`config.mk`:
```
export PLATFORM = asap7
export DESIGN_NAME = uart_fifo_sync
export DESIGN_NICKNAME = d
export VERILOG_FILES = /design/src/rtl/uart_fifo_sync.sv
export SDC_FILE = /design/constraint.sdc
export NUM_CORES = 1
export LEC_CHECK = 0
export ABC_AREA = 1
export BUFFER_PORTS_ARGS = -buffer_cell BUFx2_ASAP7_75t_R
export CAP_MARGIN = 10
export CORE_MARGIN = 1
export CORE_UTILIZATION = 56
export CORNER = TC
export CTS_CLUSTER_SIZE = 14
export DETAILED_ROUTE_END_ITERATION = 12
export GPL_TIMING_DRIVEN = 0
export PLACE_DENSITY = 0.83
export SLEW_MARGIN = 15
export SYNTH_ARGS = -nofsm -noshare
export SYNTH_HDL_FRONTEND = slang
export SYNTH_SLANG_ARGS = --single-unit
```
`constraint.sdc`:
```
# times in ps, capacitances in fF
create_clock -name i_fifo_clk -period 395 [get_ports i_fifo_clk]
set_input_delay 19.75 -clock i_fifo_clk [delete_from_list [all_inputs] [get_ports i_fifo_clk]]
set_output_delay 19.75 -clock i_fifo_clk [all_outputs]
set_load 0.5 [all_outputs]
```
`src/rtl/uart_fifo_sync.sv`:
```
// Single-clock FIFO with registered read data, occupancy count and status flags.
// Optional sticky overflow/underflow flags enabled by defining UART_FIFO_SYNC_ERR_EN.
module uart_fifo_sync #(
  parameter int unsigned DATA_WIDTH    = 8,
  parameter int unsigned ADDR_WIDTH    = 4,
  parameter int unsigned AFULL_THRESH  = (1 << ADDR_WIDTH) - 2,
  parameter int unsigned AEMPTY_THRESH = 2
) (
  input  logic                  i_fifo_clk,
  input  logic                  i_fifo_rst,
  input  logic                  i_fifo_winc,
  input  logic [DATA_WIDTH-1:0] i_fifo_wdata,
  input  logic                  i_fifo_rinc,
  input  logic                  i_fifo_err_clr,
  output logic [DATA_WIDTH-1:0] o_fifo_rdata,
  output logic                  o_fifo_rvalid,
  output logic                  o_fifo_full,
  output logic                  o_fifo_empty,
  output logic                  o_fifo_afull,
  output logic                  o_fifo_aempty,
  output logic [ADDR_WIDTH:0]   o_fifo_count,
  output logic                  o_fifo_ovf,
  output logic                  o_fifo_udf
);

  localparam int unsigned PTR_W = ADDR_WIDTH + 1;
  localparam int unsigned DEPTH = 1 << ADDR_WIDTH;

  logic [DATA_WIDTH-1:0] mem_q [DEPTH];

  logic [PTR_W-1:0]      wptr_q, wptr_d;
  logic [PTR_W-1:0]      rptr_q, rptr_d;
  logic [PTR_W-1:0]      count_q, count_d;
  logic [DATA_WIDTH-1:0] rdata_q, rdata_d;
  logic                  rvalid_q, rvalid_d;
  logic                  ovf_q, ovf_d;
  logic                  udf_q, udf_d;

  logic full_c, empty_c, wr_acc_c, rd_acc_c;

  // Equal address bits with differing wrap bits means full.
  assign full_c  = (wptr_q[ADDR_WIDTH] != rptr_q[ADDR_WIDTH]) &&
                   (wptr_q[ADDR_WIDTH-1:0] == rptr_q[ADDR_WIDTH-1:0]);
  assign empty_c = (wptr_q == rptr_q);

  assign rd_acc_c = i_fifo_rinc && !empty_c;
  assign wr_acc_c = i_fifo_winc && (!full_c || rd_acc_c);

  always_comb begin
    wptr_d   = wptr_q;
    rptr_d   = rptr_q;
    count_d  = count_q;
    rdata_d  = rdata_q;
    rvalid_d = 1'b0;
    ovf_d    = 1'b0;
    udf_d    = 1'b0;

    if (wr_acc_c) begin
      wptr_d = wptr_q + PTR_W'(1);
    end
    if (rd_acc_c) begin
      rptr_d   = rptr_q + PTR_W'(1);
      rdata_d  = mem_q[rptr_q[ADDR_WIDTH-1:0]];
      rvalid_d = 1'b1;
    end

    case ({wr_acc_c, rd_acc_c})
      2'b10:   count_d = count_q + PTR_W'(1);
      2'b01:   count_d = count_q - PTR_W'(1);
      default: count_d = count_q;
    endcase

`ifdef UART_FIFO_SYNC_ERR_EN
    // A rejection in the same cycle as a clear keeps the flag set.
    ovf_d = ovf_q;
    udf_d = udf_q;
    if (i_fifo_err_clr) begin
      ovf_d = 1'b0;
      udf_d = 1'b0;
    end
    if (i_fifo_winc && !wr_acc_c) ovf_d = 1'b1;
    if (i_fifo_rinc && !rd_acc_c) udf_d = 1'b1;
`endif
  end

`ifndef UART_FIFO_SYNC_ERR_EN
  logic unused_err_clr;
  assign unused_err_clr = i_fifo_err_clr ^ ovf_q ^ udf_q;
`endif

  always_ff @(posedge i_fifo_clk) begin
    if (i_fifo_rst) begin
      wptr_q   <= '0;
      rptr_q   <= '0;
      count_q  <= '0;
      rdata_q  <= '0;
      rvalid_q <= 1'b0;
      ovf_q    <= 1'b0;
      udf_q    <= 1'b0;
    end else begin
      wptr_q   <= wptr_d;
      rptr_q   <= rptr_d;
      count_q  <= count_d;
      rdata_q  <= rdata_d;
      rvalid_q <= rvalid_d;
      ovf_q    <= ovf_d;
      udf_q    <= udf_d;
    end
  end

  // Storage is not reset; reset only blocks a same-cycle write.
  always_ff @(posedge i_fifo_clk) begin
    if (!i_fifo_rst && wr_acc_c) begin
      mem_q[wptr_q[ADDR_WIDTH-1:0]] <= i_fifo_wdata;
    end
  end

  assign o_fifo_rdata  = rdata_q;
  assign o_fifo_rvalid = rvalid_q;
  assign o_fifo_full   = full_c;
  assign o_fifo_empty  = empty_c;
  assign o_fifo_afull  = (count_q >= PTR_W'(AFULL_THRESH));
  assign o_fifo_aempty = (count_q <= PTR_W'(AEMPTY_THRESH));
  assign o_fifo_count  = count_q;
`ifdef UART_FIFO_SYNC_ERR_EN
  assign o_fifo_ovf    = ovf_q;
  assign o_fifo_udf    = udf_q;
`else
  assign o_fifo_ovf    = 1'b0;
  assign o_fifo_udf    = 1'b0;
`endif

endmodule
```
==> metrics.md, run 1 <==
| Metric | Value |
|---|---|
| Largest net degree at the start of global routing | `17` |
| Synth-to-layout area growth | `10.3%` |
| Max Root-Sink Buffers | `2` |
| Iteration-0 DRC Markers | `172` |
| Top cells by count, synth | `DFFHQNx1 (152), AO21x1 (149), NAND3x1 (129), NAND2x1 (100), BUFx2 (68)` |
| Leakage power figure | `125 nW` |
| Via count | `8673` |
| Distinct cells, synth | `28` |
| Tightest Pin Transition | `96.6 ps` |
| Core area | `217 µm²` |
| Die width | `16.9 µm` |
| Overall Power | `1.28 mW` |
| Startpoint Class | `register` |
| Synth Flop Type | `DFFHQNx1` |
| Peak supply drop | `3480 µV` |
| P_sw | `0.377 mW` |
| # DRC | `0` |
| CP delay by family, top | `simple AND/OR/NAND/NOR gates` |
| Post-synth top area cell | `DFFHQNx1` |
| Critical path's slowest cell | `DFFHQNx1` |
| Buffers on Ports | `20` |
| Crit-path max cell delay | `58 ps` |
| Area contributors post-synth | `DFFHQNx1 (36%), NAND3x1 (17%), AO21x1 (11%)` |
| Root buf cell | `BUFx4` |
| Largest fanout on the critical path | `10` |
| TritonCTS buffer count | `17` |
| Pre-Repair DR Iteration Count | `4` |
| FF+latch count, synth | `152` |
| WS Path Type | `reg2reg` |
| Num Clock Sinks | `152` |
| Most frequent cell after synthesis | `DFFHQNx1` |
| DP Wirelength | `2.05 mm` |
| Final Hold Viols | `0` |
| Initial Util | `57.3%` |
| Slew Viols, Final | `0` |
| Crit path buf inv count | `2` |
| Mapped Cells | `918` |
| Area of the multi-input gates | `69.6 µm²` |
| NumNets Final | `1004` |
| Status | `finished, final reports clean` |
| Setup_tns | `0 ps` |
| Avg Inst Size Synth | `0.135 µm²` |
| Num rows | `54` |
| GPL Wtd Cong | `0.611` |
| CP Cell Sequence | `BUFx6f, XNOR2x2, NAND2x1, NOR2x1, AOI21x1, AND2x4, FAx1, INVx1, FAx1, XOR2x2, NOR2x1, OAI22x1, AOI21x1` |
| CTS tree | `done` |
| Int Pwr | `0.900 mW` |
| First-pass GRT wire length | `4.32 mm` |
| Comb power frac | `20.6%` |
| Final WL | `2.85 mm` |
| CP required | `465 ps` |
| H-tree Lvls | `4` |
| P per Cell Area | `9330 nW/µm²` |
| Ant. Diodes | `0` |
| Fin crit share | `92.7%` |
| Asr flop ratio synth | `0%` |
| FF+latch area | `44.3 µm²` |
| Routed WL per cell | `2.56 µm` |
| CP arrival | `436 ps` |
| Sw Share | `29.5%` |
| Unrepaired setup endpoints after global routing | `false` |
| GRT Resource Usage Total | `12.3%` |
| Slew margin rel. | `69.8%` |
| Register share of total power | `44.8%` |
| Final setup skew | `5.79 ps` |
| Synth top area share | `35.7%` |
| Reg clk slew, reported paths | `16 ps` |
| Synth Cell Area | `124 µm²` |
| Layout cell share with drive strength beyond 1 | `22.5%` |
| Vias in the first global route | `7817` |
| YS warnings | `1` |
| R2R setup slack | `29 ps` |
| Number of max-cap violations | `0` |
| Die Y | `16.9 µm` |
| Fillcell total | `1087` |
| Minimum clock period | `366 ps` |
| Endpoints failing setup | `0` |
| Total grt overflow | `0` |
| Routed Antenna Nets | `0` |
| Fmax achieved | `2.73 GHz` |
| Share of power burned in the clock network | `34.6%` |
| Sequential element share of the synthesized area | `35.7%` |
| # IOs | `33` |
| CP Capture Type | `register` |
| Min-delay worst type | `in2reg` |
| Worst skew pair latency | `86 ps` |
| Die footprint | `285 µm²` |
| Vias per Instance | `7.81` |
[tightest hold or removal path, stage by stage]
cell and delay [ps]:
BUFx2 15, BUFx2 17, BUFx2 23, NAND3x1 19
NAND2x1 10
[logic make-up after synthesis]
group | count (synthesis) | synth area share [%]
AO/OA/AOI/OAI | 279 | 23.5
adder cells (fa/ha/maj) | 2 | 0.329
buffers and inverters | 153 | 8.21
AND/OR/NAND/NOR | 319 | 30.6
XOR/XNOR | 12 | 1.57
flip-flops | 152 | 35.7
other | 1 | 0.0352
[final timing paths]
| check | start | to | cells past startpoint |
|---|---|---|---|
| worst max-delay path | rptr_q[2] | o_fifo_count[3] | 13 |
| worst min register to register | mem_q[7][0] | mem_q[7][0] | 1 |
| worst max register to register | rptr_q[2] | o_fifo_count[3] | 13 |
| worst min-delay path | i_fifo_wdata[3] | mem_q[1][3] | 5 |
[layout by cell type, fill, tap and decap left out, types with 2 or more instances in the layout]
master	Yosys	routed
AND2x2	14	13
AO21x1	149	149
TIELOx1	1	2
XNOR2x2	5	5
AND3x1	18	18
INVx3	0	3
OR3x1	33	33
AO221x1	13	13
INVx5	0	5
XOR2x1	2	2
BUFx6f	2	4
BUFx4f	12	14
NAND3x1	129	129
AOI21x1	26	26
AOI22x1	5	5
BUFx2	68	111
DFFHQNx1	152	152
NOR2x1	21	21
BUFx10	0	18
BUFx3	10	16
NOR3x2	3	3
OA21x2	13	13
AOI221x1	7	7
NAND2x1	100	100
FAx1	2	2
OAI21x1	55	55
OA211x2	10	10
INVx1	61	61
XOR2x2	5	5
[per-stage QoR]
stage / std cells / setup WS (ps) / cell area, µm² / hold slack [ps] / utilization (%)
after global routing: 1110 / 13.1 / 137 / 2.75 / 63.2
after floorplan: 919 / 2.06 / 124 / 39.8 / -
final: 1110 / 28.7 / 137 / 4.94 / 63.2
after global placement: 1047 / -23.7 / 129 / 50.6 / 59.5
after CTS: 1105 / 8.75 / 136 / 0.522 / 63.0
after detailed placement: 1047 / -26.6 / 129 / 51.6 / 59.5
[metal layers]
layer,share of wire (%),GRT usage (%),routed length (µm)
M7,0,0,0
M3,51,26.1,1470
M6,0,0,0
M2,35,28.0,1000
M4,12,3.26,341
M5,1.3,2.27,36
[registers in the layout (all words and copies together) (netlist names)]
register and flops:
mem_q 128, o_fifo_count 5, o_fifo_rdata 8, o_fifo_rvalid 1, rptr_q 5, wptr_q 5
[cell type report]
cell class	count	area share, %
well taps	108	2.30
plain buffers	91	5.55
inverters	61	1.95
tie cells	2	0.0639
clock inverters	10	0.852
multi-input cells	612	50.8
repair buffers	52	2.83
clock buffers	22	3.25
flip-flops and latches	152	32.4
[repair_timing]
item	in CTS	in global routing
hold buffers	25	1
endpoints found under the setup margin	3	1
setup buffers	1	5
gates cloned	0	0
pin swaps	1	3
endpoints found under the hold margin	55	1
resized for setup	0	5
[power groups by stage]
stage / registers [mW] / clock network [mW] / logic, mW
after global routing: 0.574 / 0.456 / 0.274
after global placement: 0.586 / 0 / 0.250
after detailed placement: 0.587 / 0 / 0.253
after floorplan: 0.580 / 0 / 0.213
after CTS: 0.572 / 0.440 / 0.259
final: 0.572 / 0.442 / 0.263
(Power assumes the default switching activity.)
==> inputs of run 2 (changes only) <==
--- a/config.mk
+++ b/config.mk
@@ -5,7 +5,7 @@
 export SDC_FILE = /design/constraint.sdc
 export NUM_CORES = 1
 export LEC_CHECK = 0
-export ABC_AREA = 1
+export ABC_AREA = 0
 export BUFFER_PORTS_ARGS = -buffer_cell BUFx2_ASAP7_75t_R
 export CAP_MARGIN = 10
 export CORE_MARGIN = 1
==> run 2 against run 1 <==
  * Cell count shrank 4.4%
  * Clock-buffer cell count grew 1
  * Sequential cell count is the same
  * Worst setup slack got worse by 17 ps
  * Combinational power rose by 53%
  * Hold slack got worse by 0.88 ps
  * Fmax down 4.5%
  * Largest cell class unchanged
  * Non-clock buffer count down 3
  * Synthesized cell count shrank 6.3%
==> metrics.md, run 2 <==
| Metric | Value |
|---|---|
| Status | `finished, final reports clean (unchanged)` |
| Num rows | `52 (was 54)` |
| Fin crit share | `97.1% (was 92.7%)` |
| Distinct cells, synth | `37 (was 28)` |
| Synth Cell Area | `113 µm² (was 124 µm²)` |
| Hold Startpoint | `i_fifo_wdata[6] (was i_fifo_wdata[3])` |
| Setup crit start | `wptr_q[3] (was rptr_q[2])` |
| Sequential element share of the synthesized area | `39.4% (was 35.7%)` |
| Minimum clock period | `384 ps (was 366 ps)` |
| Die width | `16.2 µm (was 16.9 µm)` |
| Mapped Cells | `860 (was 918)` |
| WS Path Type | `reg2reg (unchanged)` |
| Number of max-cap violations | `0 (unchanged)` |
| CP required | `473 ps (was 465 ps)` |
| Iteration-0 DRC Markers | `172 (unchanged)` |
| Die Y | `16.2 µm (was 16.9 µm)` |
| Routed Antenna Nets | `0 (unchanged)` |
| # IOs | `33 (unchanged)` |
| Post-synth top area cell | `DFFHQNx1 (unchanged)` |
| Layout cell share with drive strength beyond 1 | `43.4% (was 22.5%)` |
| Largest net degree at the start of global routing | `17 (unchanged)` |
| Fmax achieved | `2.61 GHz (was 2.73 GHz)` |
| CTS tree | `done (unchanged)` |
| Via count | `8038 (was 8673)` |
| H-tree Lvls | `4 (unchanged)` |
| CP Capture Type | `register (unchanged)` |
| Final WL | `2.47 mm (was 2.85 mm)` |
| Synth-to-layout area growth | `13.4% (was 10.3%)` |
| TritonCTS buffer count | `17 (unchanged)` |
| NumNets Final | `959 (was 1004)` |
| Final setup skew | `5.65 ps (was 5.79 ps)` |
| GRT Resource Usage Total | `11.4% (was 12.3%)` |
| Ant. Diodes | `0 (unchanged)` |
| Commonest non-fill, non-tap cell in the layout | `NAND2x1 (was DFFHQNx1)` |
| FF+latch count, synth | `152 (unchanged)` |
| # DRC | `0 (unchanged)` |
| Critical path's slowest cell | `DFFHQNx1 (unchanged)` |
| CP arrival | `462 ps (was 436 ps)` |
| Startpoint Class | `register (unchanged)` |
| Post-Layout Cell Count | `1061 (was 1110)` |
| Max reg flops | `128 (unchanged)` |
| Core Util, Final | `64.3% (was 63.2%)` |
| Min-delay worst type | `in2reg (unchanged)` |
| DP Wirelength | `1.70 mm (was 2.05 mm)` |
| YS warnings | `1 (unchanged)` |
| FF-to-FF Start | `wptr_q[3] (was rptr_q[2])` |
| Top cells by count, synth | `NAND2x1 (179), DFFHQNx1 (152), OA21x2 (127), INVx1 (76), OA211x2 (56) (was DFFHQNx1 (152), AO21x1 (149), NAND3x1 (129), NAND2x1 (100), BUFx2 (68))` |
| Buffers on Ports | `28 (was 20)` |
| Endpoints failing setup | `0 (unchanged)` |
| Overall Power | `1.52 mW (was 1.28 mW)` |
| Die footprint | `262 µm² (was 285 µm²)` |
| Slew margin rel. | `68.2% (was 69.8%)` |
| Final Hold Viols | `0 (unchanged)` |
| Synth Flop Type | `DFFHQNx1 (unchanged)` |
| Avg Inst Size Synth | `0.131 µm² (was 0.135 µm²)` |
| CP delay by family, top | `simple AND/OR/NAND/NOR gates (unchanged)` |
| Fillcell total | `924 (was 1087)` |
| Most frequent cells in the layout | `NAND2x1 (179), DFFHQNx1 (152), OA21x2 (127) (was DFFHQNx1 (152), AO21x1 (149), NAND3x1 (129))` |
| Area contributors post-synth | `DFFHQNx1 (39%), NAND2x1 (14%), OA21x2 (12%) (was DFFHQNx1 (36%), NAND3x1 (17%), AO21x1 (11%))` |
| Placed cells | `993 (was 1047)` |
| P per Cell Area | `11900 nW/µm² (was 9330 nW/µm²)` |
| Slew Viols, Final | `0 (unchanged)` |
| Initial Util | `56.7% (was 57.3%)` |
| PnR worst setup slack | `11.4 ps (was 28.7 ps)` |
| Vias in the first global route | `7095 (was 7817)` |
| Worst skew pair latency | `85 ps (was 86 ps)` |
| Largest fanout on the critical path | `9 (was 10)` |
| Tightest Pin Transition | `102 ps (was 96.6 ps)` |
| Max Root-Sink Buffers | `2 (unchanged)` |
| Num Clock Sinks | `152 (unchanged)` |
| Crit path buf inv count | `4 (was 2)` |
| Synth top area share | `39.4% (was 35.7%)` |
| Pre-Repair DR Iteration Count | `4 (unchanged)` |
| First-pass GRT wire length | `3.73 mm (was 4.32 mm)` |
| Peak supply drop | `4200 µV (was 3480 µV)` |
| GPL Wtd Cong | `0.607 (was 0.611)` |
| Total grt overflow | `0 (unchanged)` |
| Pre-CTS setup slack | `-2.61 ps (was -26.6 ps)` |
| Routed WL per cell | `2.33 µm (was 2.56 µm)` |
| Leakage power figure | `127 nW (was 125 nW)` |
| Crit-path max cell delay | `53 ps (was 58 ps)` |
| CP Cell Sequence | `BUFx6f, XOR2x2, OR5x1, BUFx6f, NAND3x2, INVx4, FAx1, INVx1, FAx1, NOR2x1, AO22x1, AO21x1 (was BUFx6f, XNOR2x2, NAND2x1, NOR2x1, AOI21x1, AND2x4, FAx1, INVx1, FAx1, XOR2x2, NOR2x1, OAI22x1, AOI21x1)` |
| Asr flop ratio synth | `0% (unchanged)` |
| Reg clk slew, reported paths | `18 ps (was 16 ps)` |
| Root buf cell | `BUFx4 (unchanged)` |
| Core area | `199 µm² (was 217 µm²)` |
| Most frequent cell after synthesis | `NAND2x1 (was DFFHQNx1)` |
| Vias per Instance | `7.58 (was 7.81)` |
[run 2: cell types whose count changed after synthesis, sizes merged, moves of 46 or more]
cell   previous run  this run
OAI21            55         2
AO21            149        48
OA21             13       127
OA211            10        56
NAND3           129         1
NAND2           100       179
[run 2: final timing paths]
path,slack (ps),cells after the start,to
worst max-delay path,11,12,o_fifo_count[3]
worst min-delay path,4,4,mem_q[7][6]
worst max register to register,11,12,o_fifo_count[3]
worst min register to register,65,2,mem_q[10][4]
[run 2: through the flow]
stage / instance area [µm²] / hold WS, ps / setup TNS [ps]
after floorplan: 113 / 27.9 / 0
after global placement: 118 / 56.5 / 0
after detailed placement: 118 / 56.3 / -2.61
after CTS: 127 / 0.427 / 0
after global routing: 128 / 0.477 / -0.596
final: 128 / 4.06 / 0
[run 2: what timing repair did]
action / 4_1_cts / 5_1_grt
hold buffers: 20 / 3
resized for setup: 0 / 1
setup buffers: 6 / 7
endpoints found under the hold margin: 52 / 3
endpoints found under the setup margin: 1 / 2
pin swaps: 4 / 4
[run 2: kinds of logic (layout without fill, tap and decap cells)]
family                     count (synthesis)  count (layout)  share of synthesized area [%]
and+or+nand+nor                          278             278                           22.5
AOI/OAI and AO/OA                        259             259                           25.3
buffers and inverters                    154             250                           10.4
DFF                                      152             152                           39.4
xor gates and xnor gates                  14              14                           2.02
adders and majority gates                  2               2                          0.362
other                                      1               2                         0.0388
[run 2: layout make-up]
type	count	area (µm²)	share of cell area, %
Tap cell	104	3.03	2.37
Inverter	78	3.47	2.72
Sequential cell	152	44.3	34.7
Clock inverter	9	1.62	1.27
Timing Repair Buffer	64	4.86	3.80
Multi-Input combinational cell	553	56.5	44.2
Buffer	76	8.31	6.51
Tie cell	2	0.0875	0.0685
Clock buffer	23	5.53	4.33
[run 2: worst min-delay path, delay by kind of cell]
kind                   cells  cell delay (ps)
buffers and inverters      3               58
AO/OA/AOI/OAI              1               25
[run 2: metal layers]
layer  wire length, µm  GRT usage (%)
M2                 896           26.5
M3                1220           23.0
M4                 291           3.15
M5                  63           2.59
M6                   0              0
M7                   0              0
[run 2: report_power, final]
group	switching, mW	internal [mW]	leakage [nW]
combinational	0.179	0.224	83.8
clock	0.203	0.314	9.76
sequential	0.0439	0.552	33.6
total	0.426	1.09	127
